==> src/rtl/eth_measurer_sweep.sv <==
`default_nettype none
// +----------------------------------------------------------------------------+
// | Module      : eth_measurer_sweep                                           |
// | Description : Drives the latency measurer coordinator through a packet     |
// |               size sweep, reduces ping/pong samples per size to RTT        |
// |               min/max/sum and good/lost counts, and emits one record per   |
// |               size over a valid/ready handshake.                           |
// | Revision    : 1.0 - initial release                                        |
// +----------------------------------------------------------------------------+
module eth_measurer_sweep (
    input  logic        clk,
    input  logic        rst,
    input  logic        start,
    input  logic        stop,
    input  logic [15:0] psize_min,
    input  logic [15:0] psize_max,
    input  logic [15:0] psize_step,
    input  logic [15:0] samples,
    output logic        enable,
    output logic [15:0] psize_req,
    output logic        coord_rst,
    input  logic        done,
    input  logic [31:0] ping_time,
    input  logic [31:0] pong_time,
    output logic        res_valid,
    input  logic        res_ready,
    output logic [15:0] res_psize,
    output logic [32:0] res_rtt_min,
    output logic [32:0] res_rtt_max,
    output logic [63:0] res_rtt_sum,
    output logic [15:0] res_good,
    output logic [15:0] res_lost,
    output logic        busy,
    output logic        sweep_done
);

    typedef enum logic [1:0] {
        ST_IDLE = 2'd0,
        ST_RUN  = 2'd1,
        ST_EMIT = 2'd2
    } state_t;

    localparam logic [15:0] C_RESET_PSIZE = 16'd46;
    localparam logic [31:0] C_LOST_TIME   = 32'hFFFF_FFFF;

    state_t      r_state;
    state_t      w_state_nxt;

    logic [15:0] r_max;
    logic [15:0] r_step;
    logic [15:0] r_samples;
    logic [15:0] r_idx;
    logic [32:0] r_min_acc;
    logic [32:0] r_max_acc;
    logic [63:0] r_sum_acc;
    logic [15:0] r_good_acc;
    logic [15:0] r_lost_acc;

    logic        w_last_sample;
    logic        w_lost;
    logic [32:0] w_rtt;
    logic [32:0] w_min_n;
    logic [32:0] w_max_n;
    logic [63:0] w_sum_n;
    logic [15:0] w_good_n;
    logic [15:0] w_lost_n;
    logic [16:0] w_next_size;
    logic        w_last_size;
    logic        w_take;
    logic        w_hs;

    assign w_last_sample = (r_idx == r_samples - 16'd1);
    assign w_lost        = (ping_time == C_LOST_TIME) || (pong_time == C_LOST_TIME);
    assign w_rtt         = {1'b0, ping_time} + {1'b0, pong_time};
    assign w_next_size   = {1'b0, psize_req} + {1'b0, r_step};
    assign w_last_size   = (r_step == 16'd0) || (w_next_size > {1'b0, r_max}) || w_next_size[16];
    assign w_take        = (r_state == ST_RUN) && done && !stop;
    assign w_hs          = (r_state == ST_EMIT) && res_ready && !stop;
    assign busy          = (r_state != ST_IDLE);
    assign res_valid     = (r_state == ST_EMIT);

    // Accumulator values including the sample currently strobed by done
    always_comb begin
        w_min_n  = r_min_acc;
        w_max_n  = r_max_acc;
        w_sum_n  = r_sum_acc;
        w_good_n = r_good_acc;
        w_lost_n = r_lost_acc;
        if (w_lost) begin
            w_lost_n = r_lost_acc + 16'd1;
        end else begin
            if (w_rtt < r_min_acc) w_min_n = w_rtt;
            if (w_rtt > r_max_acc) w_max_n = w_rtt;
            w_sum_n  = r_sum_acc + {31'd0, w_rtt};
            w_good_n = r_good_acc + 16'd1;
        end
    end

    // Next-state logic and the coordinator enable; enable drops with the final
    // done so a zero-delay coordinator cannot launch an extra measurement
    always_comb begin
        w_state_nxt = r_state;
        enable      = 1'b0;
        case (r_state)
            ST_IDLE: begin
                if (start && !stop) w_state_nxt = ST_RUN;
            end
            ST_RUN: begin
                enable = !stop && !(done && w_last_sample);
                if (stop)                        w_state_nxt = ST_IDLE;
                else if (done && w_last_sample)  w_state_nxt = ST_EMIT;
            end
            ST_EMIT: begin
                if (stop)                        w_state_nxt = ST_IDLE;
                else if (res_ready)              w_state_nxt = w_last_size ? ST_IDLE : ST_RUN;
            end
            default: w_state_nxt = ST_IDLE;
        endcase
    end

    // State, sweep configuration, accumulators and the result record
    always_ff @(posedge clk) begin
        if (rst) begin
            r_state     <= ST_IDLE;
            psize_req   <= C_RESET_PSIZE;
            r_max       <= 16'd0;
            r_step      <= 16'd0;
            r_samples   <= 16'd1;
            r_idx       <= 16'd0;
            r_min_acc   <= '1;
            r_max_acc   <= '0;
            r_sum_acc   <= '0;
            r_good_acc  <= '0;
            r_lost_acc  <= '0;
            res_psize   <= '0;
            res_rtt_min <= '0;
            res_rtt_max <= '0;
            res_rtt_sum <= '0;
            res_good    <= '0;
            res_lost    <= '0;
            sweep_done  <= 1'b0;
            coord_rst   <= 1'b0;
        end else begin
            r_state    <= w_state_nxt;
            sweep_done <= 1'b0;
            coord_rst  <= stop && (r_state != ST_IDLE);
            case (r_state)
                ST_IDLE: begin
                    if (start && !stop) begin
                        psize_req  <= psize_min;
                        r_max      <= psize_max;
                        r_step     <= psize_step;
                        r_samples  <= (samples == 16'd0) ? 16'd1 : samples;
                        r_idx      <= '0;
                        r_min_acc  <= '1;
                        r_max_acc  <= '0;
                        r_sum_acc  <= '0;
                        r_good_acc <= '0;
                        r_lost_acc <= '0;
                    end
                end
                ST_RUN: begin
                    if (w_take) begin
                        if (w_last_sample) begin
                            // Publish the record and re-arm the accumulators for the next size
                            res_psize   <= psize_req;
                            res_rtt_min <= w_min_n;
                            res_rtt_max <= w_max_n;
                            res_rtt_sum <= w_sum_n;
                            res_good    <= w_good_n;
                            res_lost    <= w_lost_n;
                            r_idx       <= '0;
                            r_min_acc   <= '1;
                            r_max_acc   <= '0;
                            r_sum_acc   <= '0;
                            r_good_acc  <= '0;
                            r_lost_acc  <= '0;
                        end else begin
                            r_idx       <= r_idx + 16'd1;
                            r_min_acc   <= w_min_n;
                            r_max_acc   <= w_max_n;
                            r_sum_acc   <= w_sum_n;
                            r_good_acc  <= w_good_n;
                            r_lost_acc  <= w_lost_n;
                        end
                    end
                end
                ST_EMIT: begin
                    if (w_hs) begin
                        if (w_last_size) sweep_done <= 1'b1;
                        else             psize_req  <= w_next_size[15:0];
                    end
                end
                default: ;
            endcase
        end
    end

endmodule
`default_nettype wire

==> config.mk <==
export PLATFORM = ihp-sg13g2
export DESIGN_NAME = eth_measurer_sweep
export DESIGN_NICKNAME = d
export VERILOG_FILES = /design/src/rtl/eth_measurer_sweep.sv
export SDC_FILE = /design/constraint.sdc
export NUM_CORES = 1
export LEC_CHECK = 0
export BUFFER_PORTS_ARGS = -buffer_cell sg13g2_buf_4
export CAP_MARGIN = 10
export CELL_PAD_IN_SITES_DETAIL_PLACEMENT = 0
export CELL_PAD_IN_SITES_GLOBAL_PLACEMENT = 1
export CORE_UTILIZATION = 42
export DETAILED_ROUTE_END_ITERATION = 6
export PLACE_DENSITY_LB_ADDON = 0.3
export SLEW_MARGIN = 10
export SYNTH_ARGS = -nofsm -noshare
export SYNTH_HDL_FRONTEND = slang
export SYNTH_SLANG_ARGS = --single-unit
==> constraint.sdc <==
create_clock -name clk -period 3.9 [get_ports clk]
set_clock_uncertainty 0.1 [all_clocks]
set_input_delay 0.195 -clock clk [delete_from_list [all_inputs] [get_ports clk]]
set_output_delay 0.195 -clock clk [all_outputs]
set_load 0.05 [all_outputs]
==> summary.md, run 1 <==
The flow ran to the end, and the final reports show no timing, DRC or antenna violations. The H-tree generated during clock tree synthesis spans 3 levels. Top cell family by delay on the critical path: compound AO/OA/AOI/OAI gates.

The highest fanout seen on the critical path is 7. The flow inserted 0 tap cells. Data arrives at the worst endpoint at 3860 ps. The longest clock path from root to sink contains 3 buffers. The synthesized-area fraction occupied by xor and xnor cells works out to 0.0657. Summing over every cut layer, the via total after detailed routing is 28500. The critical path contains buffers and inverters numbering 8 combined. A synthesized cell averages 13.8 µm². Detailed placement finished with a half-perimeter wire length of 113000 µm. Depth of the critical timing path with buffers and inverters included: 28. The run gives 0 as the count of final hold-check violations. In this run the core area contains 92 standard-cell rows. Compound-gate portion of the synthesized area: 0.156.

The top-level port count is 333. The ratio of final minimum period to clock period came out at 0.977. The routed design uses 65000 µm of Metal3 wire. The tools report the number of max-fanout violations in the final report as 0. The first global-routing pass estimated 203000 µm of wire. By area, the combinational part of the netlist is dominated by simple AND/OR/NAND/NOR gates. The number of antenna violations at the first check in global routing was 0; the ratio of total power to cell area was 180 mW/mm². The routed length per instance came out at 28.8 µm. For the layout net count, the log shows 4945.

For the number of max-slew violations in the final report, the log shows 0. The worst setup path is launched from an input port. For the starting density of the core, the log shows 0.424. The total length of routed Metal4 wires is 6180 µm. In this design, the critical path's most frequently occurring cell is sg13g2_a221oi_1. The cell count after synthesis came out at 3759. Power comes to 0.0118 W.

The clock-pin slew on the worst setup and hold paths was 30 ps; the total clock sinks was 424. The required arrival time at the worst endpoint is 3950 ps, and the largest incremental delay on the critical path is 240 ps. Clock latency on the worst-skew pair, taken at its later pin, is 300 ps. The count of nets left with antenna violations once routing finished came out at 0. Setup violations remaining at the end of the flow were counted as 0.

Routability congestion estimate: 0.534. In this run the cell area of the synthesized design comes to 0.0517 mm². The pin count of the biggest net entering global routing is 9, and the ratio of routed vias to standard cells is 5.93. The number of warning messages in the yosys log was 1. For the number of global-route vias before repair, the log shows 28300. By startpoint and endpoint, the worst setup path is classified as input port to flip-flop. Counting I/O delays and the setup requirement, the final critical path takes 3810 ps.

The post-synthesis share of cell area spent on and, or, nand and nor gates was 0.271; the slew of the pin with the lowest slew margin was 548 ps. The tools report the global routing usage summed across all routing layers as 0.117. In the layout the commonest cells are sg13g2_buf_1 (541), sg13g2_nor2_1 (424), sg13g2_tiehi (424), sg13g2_dfrbpq_1 (423), sg13g2_buf_4 (349). Clock tree synthesis selected as its root buffer the cell sg13g2_buf_16. Setup repair after global routing could not meet its margin everywhere. The register bit total from synthesis came out at 424. Across the run, the number of max-cap violations was 0. Worst hold path class: input port to flip-flop. During placement, the flow inserted port buffers numbering 332. For this block, the routed nets add up to 138000 µm of wire. For the CTS buffer count, the log shows 62.

The run gives 0.402 as the share of synthesized area occupied by flip-flops and latches. The worst relative slew slack is 0.782, and the number of distinct library cell variants in the gate-level netlist after synthesis is 32. The worst-case IR drop observed on VDD is 4630 µV. The core region is 0.122 mm². The floorplan step defined a die boundary enclosing 0.149 mm². The cell count of the worst reg-to-reg path is 24.

The multiplexer area fraction after synthesis works out to 0.0186. The tools report the remaining design rule violation count as 0. The highest routed metal layer is Metal5. 0 antenna diodes ended up in the layout.

Hold timing on the final database bottoms out at a slack of 77.1 ps. The analysis attributes to cell leakage a power of 3870 nW. The detailed router put a total of 67200 µm of wire on Metal2.

Critical-path cell with the highest stage delay: sg13g2_or3_2. The worst hold path passes through 5 cells. TritonCTS built the clock tree.

The chip height was 386 µm. Compared with the post-synthesis result, the final layout area differs by 27.3%. The fraction of final layout cells sized beyond drive strength 1 was 0.119. The first detailed-routing pass took 5 iterations. Summed over all layers, the global routing overflow is 0. The detailed router finished its first iteration with 1626 violations. The width of the die is 386 µm.

The most frequent standard cell in the layout excluding fill and tap cells was sg13g2_buf_1. The tools report the element type at the critical path end as a flip-flop. Timing would allow up to 262 MHz.
==> synth_stat cells (all sizes together) <==
cell type | count | area share
xor2 | 70 | 0.020
inv | 116 | 0.012
a21oi | 288 | 0.051
nand2 | 335 | 0.047
and2 | 79 | 0.014
mux2 | 53 | 0.019
nand4 | 59 | 0.012
buf | 507 | 0.075
a21o | 74 | 0.018
nor3 | 214 | 0.038
tiehi | 1 | 0.00014
and3 | 27 | 0.0066
nor2 | 428 | 0.060
nand3b | 34 | 0.0084
dfrbpq | 424 | 0.40
o21ai | 285 | 0.050
nand3 | 169 | 0.030
nor2b | 74 | 0.013
nor4 | 49 | 0.011
a221oi | 44 | 0.012
xnor2 | 164 | 0.046
or4 | 10 | 0.0028
or3 | 34 | 0.0084
and4 | 19 | 0.0053
or2 | 34 | 0.0060
a22oi | 117 | 0.025
nand2b | 51 | 0.0089
==> final cells by class <==
cell class                 instances  area, µm²
timing repair buffer            1072      11800
inverter                         116        633
clock buffer                      65       2950
multi-input combinational       2711      26600
tie                              424       3080
fill                            7053      56000
sequential                       424      20800
==> power breakdown <==
group / internal (W) / switching [W]
logic: 0.000805 / 0.00119
clock network: 0.00242 / 0.00135
registers: 0.00599 / 0.0000845
total: 0.00922 / 0.00263
==> layer usage <==
| layer | vias to the layer above | GRT usage |
|---|---|---|
| Metal5 | - | 0 |
| Metal4 | 14 | 0.00435 |
| Metal3 | 767 | 0.202 |
| Metal2 | 13000 | 0.268 |
| Metal1 | 14700 | - |
==> cells by family (layout without fill, tap and decap cells) <==
kind of cell    Yosys count  in the layout
simple gates           1616           1616
buf+inv                 623           1253
compound gates          808            808
xor+xnor                234            234
flops                   424            424
mux                      53             53
other cells               1            424
==> stage by stage <==
stage / setup slack, ps / area [µm²] / cells / TNS, ps / utilization
after floorplan: -159 / 54800 / 4182 / -611 / -
after global placement: -210 / 61100 / 4649 / -21820 / 0.502
after detailed placement: -349 / 61100 / 4649 / -39010 / 0.502
after CTS: 3.70 / 64900 / 4767 / 0 / 0.533
after global routing: -47.4 / 65800 / 4812 / -638 / 0.540
final: 88.2 / 65800 / 4812 / 0 / 0.540
==> worst min-delay path, stage by stage <==
cell             delay, ps
sg13g2_buf_4            60
sg13g2_nand2_1          40
sg13g2_o21ai_1          50
sg13g2_nand2b_1         50
sg13g2_a21oi_1          50
==> flip-flops by register name (all words and copies together), names as in the netlist <==
register	cells
r_sum_acc	64
res_rtt_sum	64
r_max_acc	33
r_min_acc	33
res_rtt_max	33
res_rtt_min	33
psize_req	16
r_good_acc	16
r_idx	16
r_lost_acc	16
r_max	16
r_samples	16
r_step	16
res_good	16
res_lost	16
res_psize	16
r_state	2
coord_rst	1
sweep_done	1
==> final timing paths <==
path                                 startpoint         endpoint  slack [ps]
worst max-delay path               ping_time[1]    r_min_acc[15]          90
worst min-delay path               psize_min[9]     psize_req[9]          80
worst max register to register        r_step[1]       sweep_done         180
worst min register to register  res_rtt_min[10]  res_rtt_min[10]         190
==> timing repair <==
action / CTS / global route
setup buffers: 0 / 35
hold buffers: 53 / 11
gates resized for setup: 0 / 63
setup endpoints to repair: 0 / 205
endpoints found under the hold margin: 55 / 11
Note: power is estimated with default switching activity, not from simulation.
==> run 2: changes to the inputs <==
--- a/config.mk
+++ b/config.mk
@@ -9,6 +9,7 @@
 export CAP_MARGIN = 10
 export CELL_PAD_IN_SITES_DETAIL_PLACEMENT = 0
 export CELL_PAD_IN_SITES_GLOBAL_PLACEMENT = 1
+export CORE_ASPECT_RATIO = 0.5
 export CORE_UTILIZATION = 42
 export DETAILED_ROUTE_END_ITERATION = 6
 export PLACE_DENSITY_LB_ADDON = 0.3
==> run 2 against run 1 <==
Die area up 1.0%. Highest routed layer unchanged. Sequential power about the same. Non-clock buffer count shrank 26. Worst hold slack lost 6.7 ps. Critical path depth decreased by 1. Routed wire length is 1.1% higher. Critical endpoint is now res_rtt_min[18].
==> summary.md, run 2 (synthesis gave the netlist of run 1 again) <==
The pre-CTS setup slack is -247 ps. The clock-pin slew on the worst setup and hold paths was 20 ps. The tightest min-delay check is of the input port to flip-flop type.

The post-route worst setup slack came out at 69.5 ps. The tools report the arrival time reported for the critical path endpoint as 3900 ps. The tools report the total routed wire length on the Metal2 layer as 69100 µm. For the number of max-slew violations in the final report, the log shows 0. The die covers 0.150 mm².

For the worst setup path, the data required time is 3970 ps. The run finished with clean final reports. The total area inside the core boundary comes to 0.122 mm². For the global route total overflow, the log shows 0. Buffers inserted during clock tree synthesis total 62.

During placement, the flow inserted port buffers numbering 332. The clock latency on the worst-skew pair is 300 ps. Using the TritonRoute via totals, the vias-per-cell ratio works out to 5.96. Entering global routing, the biggest net connects 9 pins.

The largest registers in the layout are r_sum_acc (64), res_rtt_sum (64). The routed layout has 28500 vias. The longest clock path from root to sink contains 3 buffers. The logs give 65100 µm for the amount of wire on Metal3 after detailed routing and 207000 µm for the global-route wire length before repair. The minimum clock period after layout was 3830 ps; the total length of routed Metal4 wires was 5320 µm. The fraction of final layout cells sized beyond drive strength 1 is 0.125. The worst register-to-register path begins at r_sum_acc[1].

The count of final hold-check violations is 0. In this run the critical register-to-register path is captured at r_sum_acc[57]. For the final routed database, the setup TNS stands at 0 ps. For this run, the slowest stage of the critical path takes 250 ps. Leaving out fill and tap cells, the most frequent cell in the layout is sg13g2_buf_1. In this run the number of cells on the critical path is 27.

The number of placed instances, taps included, is 4619. After detailed routing, the number of remaining DRC violations is 0. In this run the register-to-register setup slack is 220 ps. Detailed placement finished with a half-perimeter wire length of 115000 µm. The chip height was 283 µm. The H-tree depth was 3. The worst setup path is captured at a flip-flop. Setup repair after global routing could not meet its margin everywhere.

The leakage power figure is 3890 nW. The run gives 0 as the number of antenna violations at the first check in global routing. The highest fanout seen on the critical path works out to 6.

In this run the count of I/O pins placed on the die edge is 333. The path with the worst hold slack has its endpoint at psize_req[6]. Setup violations remaining at the end of the flow were counted as 0. The run gives 0.804 as the worst relative slew slack. The number of buffers and inverters on the critical path is 6. Critical setup path kind: input port to flip-flop. In this run the power density over the cells is 181 mW/mm².

The logs give 0 for the max capacitance violation total and 70.4 ps for the final worst hold slack. Across the VDD grid, the largest voltage drop is 5870 µV. The flow inserted 0 tap cells.

The critical path starts at ping_time[5]. The count of cells in the finished layout, fillers not included, comes to 4786. The global routing usage summed across all routing layers was 0.117. Once detail routing completed, the nets flagged for antenna violations numbered 0.

Summing internal, switching and leakage power gives 0.0118 W. For this design, the slowest cell found on the critical path is sg13g2_a221oi_1. The launch instance of the worst min-delay path is psize_min[6]. The tools report the total clock sinks as 424.

The ratio of final minimum period to clock period was 0.982; the starting density of the core was 0.425. Static timing analysis puts the maximum clock frequency at 261 MHz. The initialized floorplan defines 65 standard-cell rows. Summed over all layers, the routed wires come to 140000 µm.

Routed length per instance: 29.3 µm. The cell family contributing the most delay on the critical path is simple AND/OR/NAND/NOR gates. The number of global-route vias before repair came out at 28300. The width of the die was 531 µm.

The cell count of the worst reg-to-reg path works out to 25. The number of max-fanout violations in the final report was 0. Leaving out fill and tap cells, the most frequent cells in the layout are sg13g2_buf_1 (521), sg13g2_nor2_1 (425), sg13g2_dfrbpq_1 (424), sg13g2_tiehi (424), sg13g2_buf_4 (336).

The slew of the pin with the lowest slew margin works out to 491 ps. TritonCTS built the clock tree. The worst hold path cell count is 5. The number of violations reported at the end of detailed-routing iteration 0 is 1871. The launching element type of the critical path is an input port. Clock tree synthesis selected as its root buffer the cell sg13g2_buf_16. The area growth from synthesis to layout came out at 26.8%. The layout net count is 4919. The run gives 5 as the first-pass iteration count of the detailed router. At the end of routability-driven placement, the weighted congestion stood at 0.550. For the number of antenna repair diodes, the log shows 0.
[run 2: changes by cell type in the layout (fill, tap and decap cells not counted), sizes merged]
cell / before / now
dlygate4sd3: 64 / 50
buf: 1073 / 1061
[run 2: stage by stage]
stage,util,instance area [µm²]
floorplan,-,54800
global placement,0.501,61000
detailed placement,0.501,61000
CTS,0.532,64800
global route,0.538,65600
finish,0.538,65600
[run 2: how the worst max path moves through the flow]
| stage | slack (ps) | endpoint |
|---|---|---|
| 6_report | 70 | res_rtt_min[18] |
| 5_1_grt | -100 | r_sum_acc[49] |
| 4_1_cts | 110 | psize_req[12] |
| 3_5_place_dp | -250 | r_max_acc[9] |
| 3_3_place_gp | -180 | r_max_acc[8] |
| 2_1_floorplan | -160 | r_sum_acc[57] |
[run 2: area by class of cell]
type | instances | area [µm²]
fill | 6996 | 56200
multi-input combinational | 2711 | 26700
sequential | 424 | 20800
timing repair buffer | 1046 | 11500
tie | 424 | 3080
clock buffer | 65 | 2950
inverter | 116 | 631
[run 2: worst reg2reg max path, stage delays in order (launching register included)]
cell and delay, ps:
sg13g2_dfrbpq_1 270, sg13g2_o21ai_1 90, sg13g2_o21ai_1 150, sg13g2_nand4_1 150
sg13g2_o21ai_1 80, sg13g2_a221oi_1 120, sg13g2_o21ai_1 150, sg13g2_a221oi_1 120
sg13g2_o21ai_1 130, sg13g2_buf_2 130, sg13g2_nand4_1 140, sg13g2_a22oi_1 110
sg13g2_buf_2 110, sg13g2_o21ai_1 60, sg13g2_buf_2 110, sg13g2_nand3b_1 190
sg13g2_nand4_1 110, sg13g2_a22oi_1 100, sg13g2_nand3b_1 150, sg13g2_and3_2 170
sg13g2_buf_1 90, sg13g2_nor4_2 140, sg13g2_and4_1 190, sg13g2_nand4_1 170
sg13g2_a21o_1 150, sg13g2_a21o_1 110
[run 2: layer usage]
metal,track usage,share of wire
Metal4,0.00333,0.038
Metal3,0.200,0.47
Metal5,0.000835,0.0038
Metal2,0.267,0.49
[run 2: repair_timing]
item                                   in CTS  in global routing
endpoints found under the hold margin      53                  0
hold buffers                               50                  0
setup endpoints to repair                   0                211
gates resized for setup                     0                 84
setup buffers                               0                 54
[run 2: power breakdown]
part           switching (W)  total (W)  internal, W
sequential         0.0000819    0.00607      0.00599
combinational        0.00120    0.00199     0.000785
clock                0.00136    0.00378      0.00242
total                0.00264     0.0118      0.00920
==> run 3: changes to the inputs <==
--- a/config.mk
+++ b/config.mk
@@ -10,7 +10,7 @@
 export CELL_PAD_IN_SITES_DETAIL_PLACEMENT = 0
 export CELL_PAD_IN_SITES_GLOBAL_PLACEMENT = 1
 export CORE_ASPECT_RATIO = 0.5
-export CORE_UTILIZATION = 42
+export CORE_UTILIZATION = 50
 export DETAILED_ROUTE_END_ITERATION = 6
 export PLACE_DENSITY_LB_ADDON = 0.3
 export SLEW_MARGIN = 10
==> constraint.sdc (replaced) <==
create_clock -name clk -period 4.7 [get_ports clk]
set_clock_uncertainty 0.1 [all_clocks]
set_input_delay 0.235 -clock clk [delete_from_list [all_inputs] [get_ports clk]]
set_output_delay 0.235 -clock clk [all_outputs]
set_load 0.05 [all_outputs]
==> run 3 against run 2 <==
Cell count decreased by 6.2%. Worst hold slack worse by 3.2 ps. Critical path depth is 1 lower. Via count fell by 2.9%. Largest power group unchanged. Clock power decreased by 17%. Die area fell by 15%. Sequential cell count unchanged.
==> summary.md, run 3 (synthesis gave the netlist of run 1 again) <==
The floorplan step defined a core boundary enclosing 0.101 mm². Total clock sinks: 424. In this run the cell area measured after placement is 0.0585 mm².

The starting density of the core is 0.510. The library cells used most frequently in the layout, excluding fill and tap cells, are sg13g2_nor2_1 (428), sg13g2_dfrbpq_1 (424), sg13g2_tiehi (424), sg13g2_buf_4 (340). Along the worst path, the maximum fanout reaches 7. The tools report the summed negative setup slack over all endpoints as 0 ps.

For this run, the detailed router's first-pass iteration total came to 5. The number of global-route vias before repair was 27600; the maximum vdd drop was 4440 µV. Counting instances, the worst hold path has a depth of 3. The area growth from synthesis to layout is 20.4%. STA classifies the critical path endpoint as a flip-flop.

The post-detailed-route count of antenna-violating nets was 0; the number of buffers added on ports was 332. The finished cells cover 0.0623 mm². Worst relative slew slack: 0.660. The worst hold path class was input port to flip-flop.

The register-to-register setup slack was 550 ps; the chip height was 262 µm. For hold timing, the worst endpoint is sweep_done. The worst register-to-register path ends at r_sum_acc[57]. Ratio of routed vias to standard cells: 6.17. Setup repair after global routing left no endpoint under its margin. After the first detailed-routing iteration, the DRC count stood at 1654. The tools report the number of max-fanout violations in the final report as 0.

Clock-pin slew was measured on the worst setup and hold paths at 30 ps. The largest registers in the layout are r_sum_acc (64), res_rtt_sum (64). The width of the die came out at 490 µm. For this design the static power due to leakage is 2800 nW.

By startpoint and endpoint, the worst setup path is classified as input port to flip-flop. Fraction of final layout cells sized beyond drive strength 1: 0.0967. The maximum buffer depth of the clock tree was 3. The startpoint identified for the worst register-to-register timing path is r_sum_acc[0]. The total overflow left after global routing is 0.

In the routed design, unresolved DRC markers number 0. The launch instance of the worst min-delay path was res_ready. The via count of the routed design is 27700. The root buffer cell chosen for the clock tree is sg13g2_buf_16.

Setup violations remaining at the end of the flow were counted as 0. The number of antenna violations at the first check in global routing is 0. The ratio of final minimum period to clock period was 0.966.

The flow ran to the end, and the final reports show no timing, DRC or antenna violations. The final layout contains routed wiring with a total length of 134000 µm. The flow inserted 0 tap cells.

The run gives 0 as the number of max-slew violations in the final report. The wire-length estimate of the detail-placed layout is 109000 µm. After layout, the minimum clock period comes to 4540 ps. The global-route wire length before repair came out at 200000 µm. The max capacitance violation total is 0. The net count of the finished layout is 4622.

0 antenna diodes ended up in the layout. The number of cells on the worst reg-to-reg path is 21. The floorplan step defined a die boundary enclosing 0.129 mm². The initialized floorplan defines 59 standard-cell rows. The top-level port count came out at 333. The H-tree generated during clock tree synthesis spans 3 levels. The library cell used most frequently in the layout, excluding fill and tap cells, is sg13g2_nor2_1.

For the pin with the worst max-slew slack, the measured transition is 852 ps. Launching element type of the critical path: an input port. The global routing usage summed across all routing layers came out at 0.131. TritonCTS built the clock tree. The highest clock rate was 220 MHz. The arrival time reported for the critical path endpoint was 4620 ps; the routability congestion estimate was 0.561. The run gives 9 as the pin count of the biggest net entering global routing. The count of fill cells added during filler insertion is 5382. In this run the power density over the cells is 155 mW/mm².

Count of final hold-check violations: 0. The clock latency on the worst-skew pair is 300 ps. Dividing the detail-routed wire length by the instance count gives 29.9 µm. The logs give 4770 ps for the required arrival time at the worst endpoint and 62 for the CTS buffer count.
[run 3: cell types whose count changed in the layout (fill, tap and decap cells not counted), sizes merged]
cell	change
dlygate4sd3	-2
buf	-295
[run 3: layer usage]
layer | wire length (µm) | vias up | global-route usage | part of all wire
Metal2 | 64700 | 12700 | 0.302 | 0.48
Metal1 | - | 14000 | - | -
Metal5 | 650 | - | 0.00160 | 0.0048
Metal4 | 6620 | 32 | 0.00559 | 0.049
Metal3 | 62200 | 873 | 0.222 | 0.46
[run 3: timing repair]
action	4_1_cts	5_1_grt
setup buffers	0	2
hold buffers	46	2
endpoints found under the setup margin	0	12
gates resized for setup	0	0
hold endpoints to repair	46	2
[run 3: cell type report]
cell class	instances	area (µm²)	share of cell area
repair buffers	749	8440	0.136
clock buffers	65	2950	0.0473
flip-flops and latches	424	20800	0.334
multi-input cells	2711	26400	0.424
inverters	116	631	0.0101
tie cells	424	3080	0.0494
[run 3: metrics by stage]
step                      worst slack (ps)  cells  hold slack, ps  utilization  total power (W)
after floorplan                        469   4182             173            -          0.00598
after global placement                 155   4374             183        0.577          0.00644
after detailed placement              24.8   4374             189        0.577          0.00646
after CTS                              381   4485            4.36        0.614          0.00960
after global routing                  26.1   4489            16.9        0.614          0.00990
final                                  158   4489            67.2        0.614          0.00962
[run 3: worst max-delay path by stage]
stage                            start              end  slack, ps  cells past startpoint
after floorplan           ping_time[1]    r_sum_acc[57]        470                     31
after global placement    ping_time[1]    r_sum_acc[57]        150                     24
after detailed placement  ping_time[1]  res_rtt_sum[37]         20                     25
after CTS                 ping_time[1]    r_sum_acc[57]        380                     24
after global routing      ping_time[1]  res_rtt_sum[37]         30                     25
final                     ping_time[1]   res_rtt_min[6]        160                     26
[run 3: critical path, stage by stage]
cell and delay [ps]:
sg13g2_buf_4 90, sg13g2_a22oi_1 120, sg13g2_or3_1 200, sg13g2_buf_1 120, sg13g2_buf_1 150, sg13g2_a21oi_1 290, sg13g2_a221oi_1 150, sg13g2_nor4_1 350
sg13g2_xor2_1 460, sg13g2_a221oi_1 210, sg13g2_a21o_1 160, sg13g2_o21ai_1 130, sg13g2_o21ai_1 160, sg13g2_a21oi_1 140, sg13g2_nor3_1 60, sg13g2_o21ai_1 160
sg13g2_a22oi_1 110, sg13g2_or4_1 250, sg13g2_a221oi_1 180, sg13g2_nor4_1 100, sg13g2_or3_1 210, sg13g2_buf_8 110, sg13g2_buf_2 110, sg13g2_buf_1 130
sg13g2_nor3_1 140, sg13g2_nor3_1 70
[run 3: power breakdown]
part	switching [W]	internal, W	total (W)
logic	0.000937	0.000508	0.00145
clock network	0.00112	0.00201	0.00313
registers	0.0000709	0.00497	0.00504
total	0.00213	0.00749	0.00962
